===== config.mk =====
export PLATFORM = ihp-sg13g2
export DESIGN_NAME = uart_tx_arbiter
export DESIGN_NICKNAME = d
export VERILOG_FILES = /design/src/rtl/uart_tx_arbiter.sv
export SDC_FILE = /design/constraint.sdc
export NUM_CORES = 1
export LEC_CHECK = 0
export BUFFER_PORTS_ARGS = -buffer_cell sg13g2_buf_2
export CAP_MARGIN = 25
export CORE_AREA = 25 25 88 91
export CTS_BUF_LIST = sg13g2_buf_4 sg13g2_buf_8
export CTS_CLUSTER_DIAMETER = 100
export CTS_CLUSTER_SIZE = 7
export DETAILED_ROUTE_END_ITERATION = 7
export DIE_AREA = 0 0 113 116
export GPL_TIMING_DRIVEN = 0
export PLACE_DENSITY_LB_ADDON = 0.1
export SLEW_MARGIN = 20
export SYNTH_ARGS = -nofsm -noshare
export SYNTH_HDL_FRONTEND = slang
export SYNTH_SLANG_ARGS = --single-unit

===== constraint.sdc =====
create_clock -name clk -period 1.2 [get_ports clk]
set_input_delay 0.06 -clock clk [delete_from_list [all_inputs] [get_ports clk]]
set_output_delay 0.06 -clock clk [all_outputs]
set_load 0.02 [all_outputs]

===== src/rtl/uart_tx_arbiter.sv =====
// Round-robin, packet-locked arbiter sharing one UART transmitter among NUM_REQ byte streams.
// Define UART_ARB_TAG_EN to precede every packet with one tag byte TAG_BASE+grant_id.
module uart_tx_arbiter #(
  parameter int         NUM_REQ  = 4,
  parameter logic [7:0] TAG_BASE = 8'h80,
  localparam int        ID_W     = (NUM_REQ > 1) ? $clog2(NUM_REQ) : 1
) (
  input  logic                 clk,
  input  logic                 reset,
  input  logic [NUM_REQ*8-1:0] req_data,
  input  logic [NUM_REQ-1:0]   req_valid,
  input  logic [NUM_REQ-1:0]   req_last,
  output logic [NUM_REQ-1:0]   req_ready,
  output logic [7:0]           tx_data,
  output logic                 tx_valid,
  input  logic                 tx_ready,
  output logic                 busy,
  output logic [ID_W-1:0]      grant_id
);

`ifdef UART_ARB_TAG_EN
  typedef enum logic [1:0] {IDLE, TAG, STREAM} state_t;
`else
  typedef enum logic [1:0] {IDLE, STREAM} state_t;
  // The tag base only matters when tags are compiled in.
  logic unused_tag_base;
  assign unused_tag_base = ^TAG_BASE;
`endif

  state_t          state, state_nxt;
  logic [ID_W-1:0] last_grant, last_grant_nxt, grant_nxt;
  logic [7:0]      req_byte [NUM_REQ];

  // First requester with valid set, searching upward from the one after the last grantee.
  function automatic logic [ID_W-1:0] rr_pick(input logic [NUM_REQ-1:0] vld,
                                               input logic [ID_W-1:0]    last);
    logic [ID_W-1:0] pick;
    logic            found;
    int              idx;
    pick  = last;
    found = 1'b0;
    for (int k = 1; k <= NUM_REQ; k++) begin
      idx = (int'(last) + k) % NUM_REQ;
      if (!found && vld[idx]) begin
        pick  = ID_W'(idx);
        found = 1'b1;
      end
    end
    return pick;
  endfunction

  always_comb begin
    for (int i = 0; i < NUM_REQ; i++) begin
      req_byte[i] = req_data[8*i +: 8];
    end
  end

  always_ff @(posedge clk or posedge reset) begin
    if (reset) begin
      state      <= IDLE;
      last_grant <= ID_W'(NUM_REQ - 1);
      grant_id   <= '0;
    end else begin
      state      <= state_nxt;
      last_grant <= last_grant_nxt;
      grant_id   <= grant_nxt;
    end
  end

  always_comb begin
    state_nxt      = state;
    grant_nxt      = grant_id;
    last_grant_nxt = last_grant;
    tx_valid       = 1'b0;
    tx_data        = '0;
    req_ready      = '0;
    case (state)
      IDLE: begin
        if (|req_valid) begin
          grant_nxt = rr_pick(req_valid, last_grant);
`ifdef UART_ARB_TAG_EN
          state_nxt = TAG;
`else
          state_nxt = STREAM;
`endif
        end
      end
`ifdef UART_ARB_TAG_EN
      TAG: begin
        tx_valid = 1'b1;
        tx_data  = TAG_BASE + 8'(grant_id);
        if (tx_ready) state_nxt = STREAM;
      end
`endif
      STREAM: begin
        // Pure pass-through; the grant is held across valid gaps until the last byte moves.
        tx_valid            = req_valid[grant_id];
        tx_data             = req_byte[grant_id];
        req_ready[grant_id] = tx_ready;
        if (req_valid[grant_id] && tx_ready && req_last[grant_id]) begin
          state_nxt      = IDLE;
          last_grant_nxt = grant_id;
        end
      end
      default: state_nxt = IDLE;
    endcase
  end

  assign busy = (state != IDLE);

endmodule


==> results.txt, run 1 <==
Cell variety after synth -> 24
CP Cell Sequence -> buf_16, buf_8, buf_4, mux4_1, and2_1, buf_2
Synth area leaders -> mux4_1 (25%), dfrbpq_1 (20%), and2_1 (9.8%), mux2_2 (6.6%), o21ai_1 (4.5%)
Final wirelength -> 3945 microns
Largest net degree at the start of global routing -> 9
Gr ovfl total -> 0
Final setup vio count -> 0
Placer Congestion -> 0.5674
Final period util -> 92.80%
Startpoint of the worst hold path -> req_valid[3]
Layout area overhead -> 50.38%
DR pass1 iterations -> 4
Simple-gate share of the synthesized area -> 24.06%
Via density -> 4.928
Syn Inst Count -> 74
Crit. Startpoint -> grant_id[0]
Clock Skews -> 0.7148 ps
Hold WS -> 186.1 ps
Status -> finished clean
Multi-input gate area -> 838.3 sq um
CP Class -> reg2out
Initial core utilization -> 30.09%
Die area -> 13110 sq um
Min cycle time layout -> 1114 ps
Post-synthesis compound-gate area fraction -> 10.52%
Slew margin rel. -> 93.13%
Critical path's slowest cell -> mux4_1
Data arrival time of the critical path -> 1050 ps
Nets@finish -> 183
Final Hold Vio Count -> 0
Seq cells post-synth -> 5
# Taps -> 0
CTS tree -> built
Switching pwr -> 0.0006402 W
Reg-to-Reg Start -> grant_id[1]
Hold Crit Class -> in2reg
Top-area cell type share of the netlist area -> 25.26%
# DRC -> 0
Sequential Power Share -> 21.8%
Synth warn -> 1
Worst path required time -> 1140 ps
Gate power share -> 71.0%
VDD IR max -> 2.130 mV
Int Power -> 0.001160 W
DIE WIDTH -> 113 microns
Post-CTS setup buffer count -> 0
Final HPWL DP -> 3619 microns
F_max -> 898.0 MHz
Post-route setup TNS -> 0 ps
Pwr dens -> 992.4 nW/um^2
Most frequent cells in the layout -> buf_2 (60), and2_1 (13), inv_1 (8), mux4_1 (8)
N_diodes -> 0
Reg2Reg Depth -> 4
Largest stage delay on the critical path -> 240 ps
Clock-pin transition on the worst setup and hold timing paths -> 30 ps
Num Clock Sinks -> 5
Post-DR wirelength/cell -> 28.38 microns
Routed Antenna Nets -> 0
H-tree Lvls -> 1
Reg-to-Reg End -> last_grant[0]
Register area -> 246.8 sq um
Min-Delay Endpoint -> grant_id[1]
FP Rows -> 17
Crit-path max FO -> 8
Worst slew pin tran -> 172.3 ps
Core Footprint -> 4010 sq um
Die height -> 116 microns
CP endpoint kind -> output port
Max-fanout violation count -> 0
Commonest non-fill, non-tap cell in the layout -> buf_2
Root buf cell -> buf_4
Sw Ratio -> 35.55%
Via count -> 685
First-pass GRT wire length -> 5673 microns
Post-synthesis xor/xnor area fraction -> 0%
Synthesized Nets -> 117
Clock Latency Late Sink -> 150 ps
Main combinational cell family by area after synthesis -> multiplexers
Num CTS Buffers -> 3
Proportion of layout cells with a drive suffix above 1 -> 52.52%
Worst-case clock buffer depth -> 2
Seq/Total Area, Yosys -> 20.30%
I/O pin count -> 59
Hold Path Depth -> 3
Fillcell total -> 259
Syn avg cell area -> 16.31 sq um
Max_cap viols -> 0
Leakage -> 147.8 nW
Mapped Area -> 1207 sq um
Initial antenna violation count -> 0
R2R Setup Slk -> 300 ps
RSZ-0062 raised after global routing -> no
Crit path launch type -> register
Clock share of power -> 7.3%
IO Port Bufs -> 58
GRT Total Usage -> 4.008%
Vias in the first global route -> 746
Mux contribution to synthesized area -> 34.89%
Pins over their slew limit -> 0
DRT iter0 DRCs -> 40
Area leader, netlist -> mux4_1
-- Yosys cell counts --
cell type	n
a21oi_1	4
a221oi_1	1
a22oi_1	2
and2_1	13
and3_1	1
buf_1	1
buf_16	1
buf_2	1
buf_8	1
dfrbpq_1	5
inv_1	7
mux2_1	2
mux2_2	4
mux4_1	8
nand2_1	3
nand2_2	1
nand2b_1	1
nand3_1	1
nand3b_1	2
nor2_1	6
nor2b_1	1
nor3_1	1
nor4_2	1
o21ai_1	6
-- sequential cells by signal, indices dropped and copies added (netlist names) --
register / count
last_grant: 2
state: 1
grant_id: 2
-- stage by stage --
stage | utilization (%) | total power, W | area (sq um) | std cells | setup slack (ps)
3_5_place_dp | 43.76 | 0.001679 | 1755 | 135 | 4.611
6_report | 45.25 | 0.001801 | 1814 | 139 | 86.42
2_1_floorplan | - | 0.001293 | 1207 | 74 | 274.6
5_1_grt | 45.25 | 0.001931 | 1814 | 139 | 25.17
4_1_cts | 45.16 | 0.001821 | 1811 | 139 | 26.43
3_3_place_gp | 43.21 | 0.001655 | 1733 | 132 | 281.8
-- timing repair --
| item | 4_1_cts | 5_1_grt |
|---|---|---|
| endpoints found under the setup margin | 6 | 6 |
| pin swaps | 0 | 0 |
| gates resized for setup | 2 | 2 |
| hold buffers | 0 | 0 |
-- routing by layer --
layer	wire (microns)	up-vias	part of all wire (%)	track usage (%)
Metal1	-	411	-	-
Metal2	2343	269	59	10.65
Metal3	1573	5	40	5.851
Metal4	28	0	0.71	0
Metal5	0	-	0	0
-- worst max-delay path by stage --
stage	endpoint	slack, ps	cells past startpoint
final	tx_data[2]	90	6
after CTS	tx_data[5]	30	6
after global routing	tx_data[6]	30	6
after detailed placement	tx_data[5]	5	6
after global placement	last_grant[0]	280	5
after floorplan	last_grant[0]	270	5
-- final cells by class --
type	count	share of cell area (%)
timing repair buffer	61	30.70
inverter	7	2.100
sequential	5	13.60
multi-input combinational	58	46.20
clock inverter	1	0.3000
buffer	4	4.700
clock buffer	3	2.400
-- worst max-delay path, delay by kind of cell, from the launching register on --
kind / cells / cell delay, ps
buf+inv: 4 / 390
flops: 1 / 200
mux: 1 / 240
simple gates: 1 / 80
-- power by group through the flow --
stage,Clock [W],Sequential (W),Combinational (W)
detailed placement,0,0.000389,0.00129
global placement,0,0.000391,0.00126
CTS,0.000134,0.000390,0.00130
finish,0.000131,0.000392,0.00128
floorplan,0,0.000400,0.000893
global route,0.000142,0.000404,0.00139
-- cell families (layout without fill, tap and decap cells) --
| group | count (synthesis) | count (layout) |
|---|---|---|
| buf+inv | 11 | 76 |
| simple gates | 31 | 31 |
| flops | 5 | 5 |
| mux | 14 | 14 |
| compound gates | 13 | 13 |
(Power assumes the default switching activity.)
==> run 2: changes to the inputs <==
- ABC_AREA: default -> 1
==> run 2 against run 1 <==
Global-route usage rose by 0.89 points. Count of clock-buffer cells in the layout stayed put. Clock power rose by 6%. Combinational power is 9% higher. Sequential power grew 6.9%. Critical endpoint is now tx_valid. Largest power group unchanged.
==> results.txt, run 2 <==
Highest metal used -> Metal4
Synth warn -> 1
Nets@finish -> 232
Hold WS -> 170.4 ps
Largest net degree at the start of global routing -> 9
CP endpoint kind -> output port
Most frequent cell after synthesis -> nand2_1
Status -> finished clean
Proportion of layout cells with a drive suffix above 1 -> 45.21%
I/O pin count -> 59
Synth area leaders -> dfrbpq_1 (20%), a22oi_1 (18%), nand2_1 (15%), nor2_1 (8.2%), a21oi_1 (6.6%)
CP Class -> reg2out
RSZ-0062 raised after global routing -> no
Initial antenna violation count -> 0
Fillcell total -> 272
Metal3 WL post-DR -> 1859 microns
Max-fanout violation count -> 0
Min cycle time layout -> 1093 ps
Reg-to-Reg End -> grant_id[0]
GRT Total Usage -> 4.900%
N_diodes -> 0
Initial core utilization -> 30.86%
Area leader, netlist -> dfrbpq_1
Die height -> 116 microns
Metal2 wire length -> 2739 microns
H-tree Lvls -> 1
Num Clock Sinks -> 5
Die area -> 13110 sq um
Root buf cell -> buf_4
Synth cell count leaders -> nand2_1 (26), a22oi_1 (21), nor2_1 (14)
Final Hold Vio Count -> 0
Clock Skews -> 0.8182 ps
Top-area cell type share of the netlist area -> 19.81%
Pre-CTS WS -> -32.51 ps
Most frequent cells in the layout -> buf_2 (62), nand2_1 (25), a22oi_1 (21)
Hold Crit Class -> in2reg
F_max -> 914.8 MHz
IO Port Bufs -> 58
FP Rows -> 17
Reg2Reg Depth -> 12
# hold bufs at CTS -> 0
Placed instance count -> 183
Post-DR wirelength/cell -> 25.13 microns
Final HPWL DP -> 4077 microns
Crit-path max FO -> 8
Data arrival time of the critical path -> 1030 ps
Gr ovfl total -> 0
Placer Congestion -> 0.5810
Worst path required time -> 1140 ps
Syn avg cell area -> 10.40 sq um
Clock Latency Late Sink -> 160 ps
Layout Cells excl Fill -> 188
Via density -> 5.410
Reg-to-Reg Start -> last_grant[0]
Via count -> 1017
Routed Antenna Nets -> 0
Worst-case clock buffer depth -> 2
Seq cells post-synth -> 5
Core Footprint -> 4010 sq um
VDD IR max -> 10.56 mV
Syn Inst Count -> 119
# DRC -> 0
Commonest non-fill, non-tap cell in the layout -> buf_2
First-pass GRT wire length -> 6984 microns
Vias in the first global route -> 986
R2R Setup Slk -> 120 ps
Slew margin rel. -> 90.25%
CTS tree -> built
DIE WIDTH -> 113 microns
DR pass1 iterations -> 4
Final setup vio count -> 0
Final period util -> 91.10%
Seq/Total Area, Yosys -> 19.81%
Leakage -> 139.2 nW
# Taps -> 0
Final wirelength -> 4724 microns
DRT iter0 DRCs -> 75
Startpoint of the worst hold path -> req_last[3]
Worst setup margin -> 106.9 ps
Synthesized Nets -> 162
Pins over their slew limit -> 0
Clock-pin transition on the worst setup and hold timing paths -> 30 ps
Max_cap viols -> 0
Num CTS Buffers -> 3
Cell variety after synth -> 21
Crit path launch type -> register
Worst slew pin tran -> 244.5 ps
Min-Delay Endpoint -> state[0]
Largest regs -> grant_id x2, last_grant x2, state x1
Layout area overhead -> 53.81%
Mapped Area -> 1237 sq um
Hold Path Depth -> 4
Pwr dens -> 1028 nW/um^2
Metal4 Routed Length -> 125 microns
Top_reg_cell synth -> dfrbpq_1
-- run 2: timing repair --
item	4_1_cts	5_1_grt
pin swaps	1	1
setup buffers	1	0
resized for setup	4	10
endpoints found under the setup margin	11	11
-- run 2: cell families (layout without fill, tap and decap cells) --
family                 count (synthesis)  count (layout)  share of synthesized area, %
AO/OA/AOI/OAI                         35              35                         28.69
XOR/XNOR                               2               2                         2.348
buffers and inverters                 18              87                         10.42
flip-flops                             5               5                         19.81
AND/OR/NAND/NOR                       59              59                         38.73
-- run 2: area by class of cell --
cell class	instances	area [sq um]	area share (%)
Multi-Input combinational cell	96	878.2	46.14
Timing Repair Buffer	65	596.9	31.36
Sequential cell	5	250.4	13.16
Inverter	16	96.16	5.052
Clock buffer	3	43.55	2.288
Buffer	2	32.66	1.716
Clock inverter	1	5.443	0.2860
-- run 2: metrics by stage --
step                      total power, W  TNS, ps  cell area (sq um)  utilization, %
after floorplan                 0.001269        0               1237               -
after global placement          0.001685        0               1764           43.98
after detailed placement        0.001734   -57.04               1807           45.07
after CTS                       0.001903        0               1871           46.65
after global routing            0.002121        0               1903           47.47
final                           0.001956        0               1903           47.47
-- run 2: per-layer routing --
layer | track usage [%] | up-vias
Metal5 | 0 | -
Metal4 | 0 | 0
Metal3 | 6.915 | 20
Metal2 | 13.33 | 447
Metal1 | - | 550
-- run 2: worst max-delay path: stages (launching register included) --
cell	delay, ps
dfrbpq_2	250
inv_4	40
nor2_2	70
buf_2	140
a22oi_1	90
and2_1	100
nor2_1	70
buf_2	110
-- run 2: report_power, final --
group	switching [W]	total, W	internal, W
Combinational	0.000825	0.00140	0.000573
Clock	0.0000455	0.000139	0.0000934
Sequential	0.0000854	0.000419	0.000334
-- run 2: how the worst max path moves through the flow --
stage	from	endpoint	depth (start not counted)
after floorplan	grant_id[0]	last_grant[1]	8
after global placement	grant_id[0]	last_grant[1]	8
after detailed placement	last_grant[0]	grant_id[1]	10
after CTS	grant_id[1]	tx_valid	7
after global routing	grant_id[1]	tx_valid	7
final	grant_id[0]	tx_valid	7
==> run 3: changes to the inputs <==
- ABC_AREA: 1 -> default
- clock period: 1.2 -> 1 ns (I/O delays scaled with it)
==> run 3 against run 2 <==
Combinational power rose by 24%. Cell area grew 0.48%. Sequential cell count unchanged. Setup slack worse by 56 ps. Clock skew about the same. Worst hold slack gained 4.7 ps. Non-clock buffer count rose by 1. Sequential share of layout area down 0.16 points. Critical path depth is 3 lower. Final cell count down 24%. Utilization rose by 0.23 points. Count of clock-buffer cells in the layout unchanged.
==> results.txt, run 3 (synthesis results as in run 1) <==
Status -> finished clean
Num Clock Sinks -> 5
F_max -> 1054 MHz
# hold bufs at CTS -> 0
Crit-path max FO -> 4
CTS tree -> built
CP endpoint kind -> output port
Core Footprint -> 4010 sq um
Critical path's slowest cell -> mux4_1
Largest stage delay on the critical path -> 230 ps
Hold Crit Class -> in2reg
Worst-case clock buffer depth -> 2
Clock Skews -> 0.7177 ps
# Taps -> 0
Num CTS Buffers -> 3
Non-Filler Cell Area, Final -> 1912 sq um
Largest regs -> grant_id x2, last_grant x2, state x1
Min-Delay Endpoint -> grant_id[1]
Initial core utilization -> 30.09%
Fillcell total -> 255
R2R Setup Slk -> 80 ps
Most frequent cells in the layout -> buf_2 (56), and2_1 (13), inv_1 (8), mux4_1 (8)
Pwr dens -> 1245 nW/um^2
Layout area overhead -> 58.50%
Via count -> 704
Placer Congestion -> 0.5674
Slew margin rel. -> 93.19%
Data arrival time of the critical path -> 900 ps
Worst setup margin -> 51.15 ps
Clock Latency Late Sink -> 150 ps
Post-DR wirelength/cell -> 28.19 microns
Pins over their slew limit -> 0
# DRC -> 0
Overall power -> 0.002382 W
Pre-CTS WS -> -185.4 ps
N_diodes -> 0
Startpoint of the worst hold path -> req_valid[3]
Max_cap viols -> 0
GRT Total Usage -> 4.055%
Worst path top cell family by delay -> multiplexers
CP Buf/Inv Count -> 2
RSZ-0062 raised after global routing -> no
Reg-to-Reg End -> last_grant[0]
CP Class -> reg2out
FP Rows -> 17
Final period util -> 94.89%
H-tree Lvls -> 1
Initial antenna violation count -> 0
Final wirelength -> 4003 microns
Gr ovfl total -> 0
I/O pin count -> 59
Placed cell areas -> 1755 sq um
Final setup vio count -> 0
Crit path launch type -> register
VDD IR max -> 3.779 mV
Vias in the first global route -> 764
Reg-to-Reg Start -> grant_id[0]
Nets@finish -> 186
Layout Cells excl Fill -> 142
DIE WIDTH -> 113 microns
DR pass1 iterations -> 4
Routed Antenna Nets -> 0
Via density -> 4.958
Largest net degree at the start of global routing -> 9
Die height -> 116 microns
IO Port Bufs -> 58
Leakage -> 144.1 nW
Most frequent CP cell -> buf_2
Final HPWL DP -> 3619 microns
Min cycle time layout -> 948.9 ps
Placed instance count -> 135
Reg2Reg Depth -> 5
Proportion of layout cells with a drive suffix above 1 -> 52.82%
CP Cell Sequence -> buf_2, mux4_1, and2_1, buf_2
Commonest non-fill, non-tap cell in the layout -> buf_2
First-pass GRT wire length -> 5760 microns
Clock-pin transition on the worst setup and hold timing paths -> 30 ps
Die area -> 13110 sq um
Post-route setup TNS -> 0 ps
DRT iter0 DRCs -> 27
Root buf cell -> buf_4
Worst slew pin tran -> 170.7 ps
Final Hold Vio Count -> 0
Max-fanout violation count -> 0
Hold Path Depth -> 3
Worst path required time -> 950 ps
run 3: layout make-up:
class / instances / area, sq um / share of cell area (%)
plain buffers: 3 / 61.69 / 3.226
clock inverters: 1 / 5.443 / 0.2846
multi-input cells: 58 / 838.3 / 43.83
repair buffers: 65 / 676.8 / 35.39
inverters: 7 / 38.10 / 1.992
clock buffers: 3 / 43.55 / 2.277
flip-flops and latches: 5 / 248.6 / 13.00
run 3: worst register-to-register path, delay by kind of cell, from the launching register on:
kind          cells  stage delay (ps)
mux               2              270
buf+inv           1              120
flops             1              220
simple gates      2              180
run 3: worst max-delay path by stage:
stage / from / to / slack (ps) / cells after the start
global route: state[0] / last_grant[0] / 1 / 4
floorplan: grant_id[0] / last_grant[0] / 70 / 5
CTS: grant_id[0] / tx_data[5] / -20 / 6
global placement: grant_id[0] / last_grant[0] / 80 / 5
finish: grant_id[0] / tx_data[7] / 50 / 4
detailed placement: grant_id[0] / tx_data[5] / -190 / 6
run 3: through the flow:
| step | utilization (%) | hold WS, ps |
|---|---|---|
| 2_1_floorplan | - | 197.5 |
| 3_3_place_gp | 43.21 | 336.1 |
| 3_5_place_dp | 43.76 | 334.4 |
| 4_1_cts | 49.32 | 173.8 |
| 5_1_grt | 47.69 | 188.1 |
| 6_report | 47.69 | 175.1 |
run 3: where the power goes:
| group | switching [W] | internal, W | total, W |
|---|---|---|---|
| sequential | 0.0000821 | 0.000401 | 0.000484 |
| clock | 0.0000452 | 0.000112 | 0.000157 |
| combinational | 0.000679 | 0.00106 | 0.00174 |
run 3: routing by layer:
| metal | track usage (%) | up-vias | wire [microns] |
|---|---|---|---|
| Metal2 | 10.86 | 286 | 2436 |
| Metal5 | 0 | - | 0 |
| Metal1 | - | 416 | - |
| Metal4 | 0 | 0 | 0 |
| Metal3 | 5.851 | 2 | 1566 |
run 3: repair_timing:
item,4_1_cts,5_1_grt
setup buffers,4,1
cloned,0,0
resized for setup,15,4
setup endpoints to repair,9,9
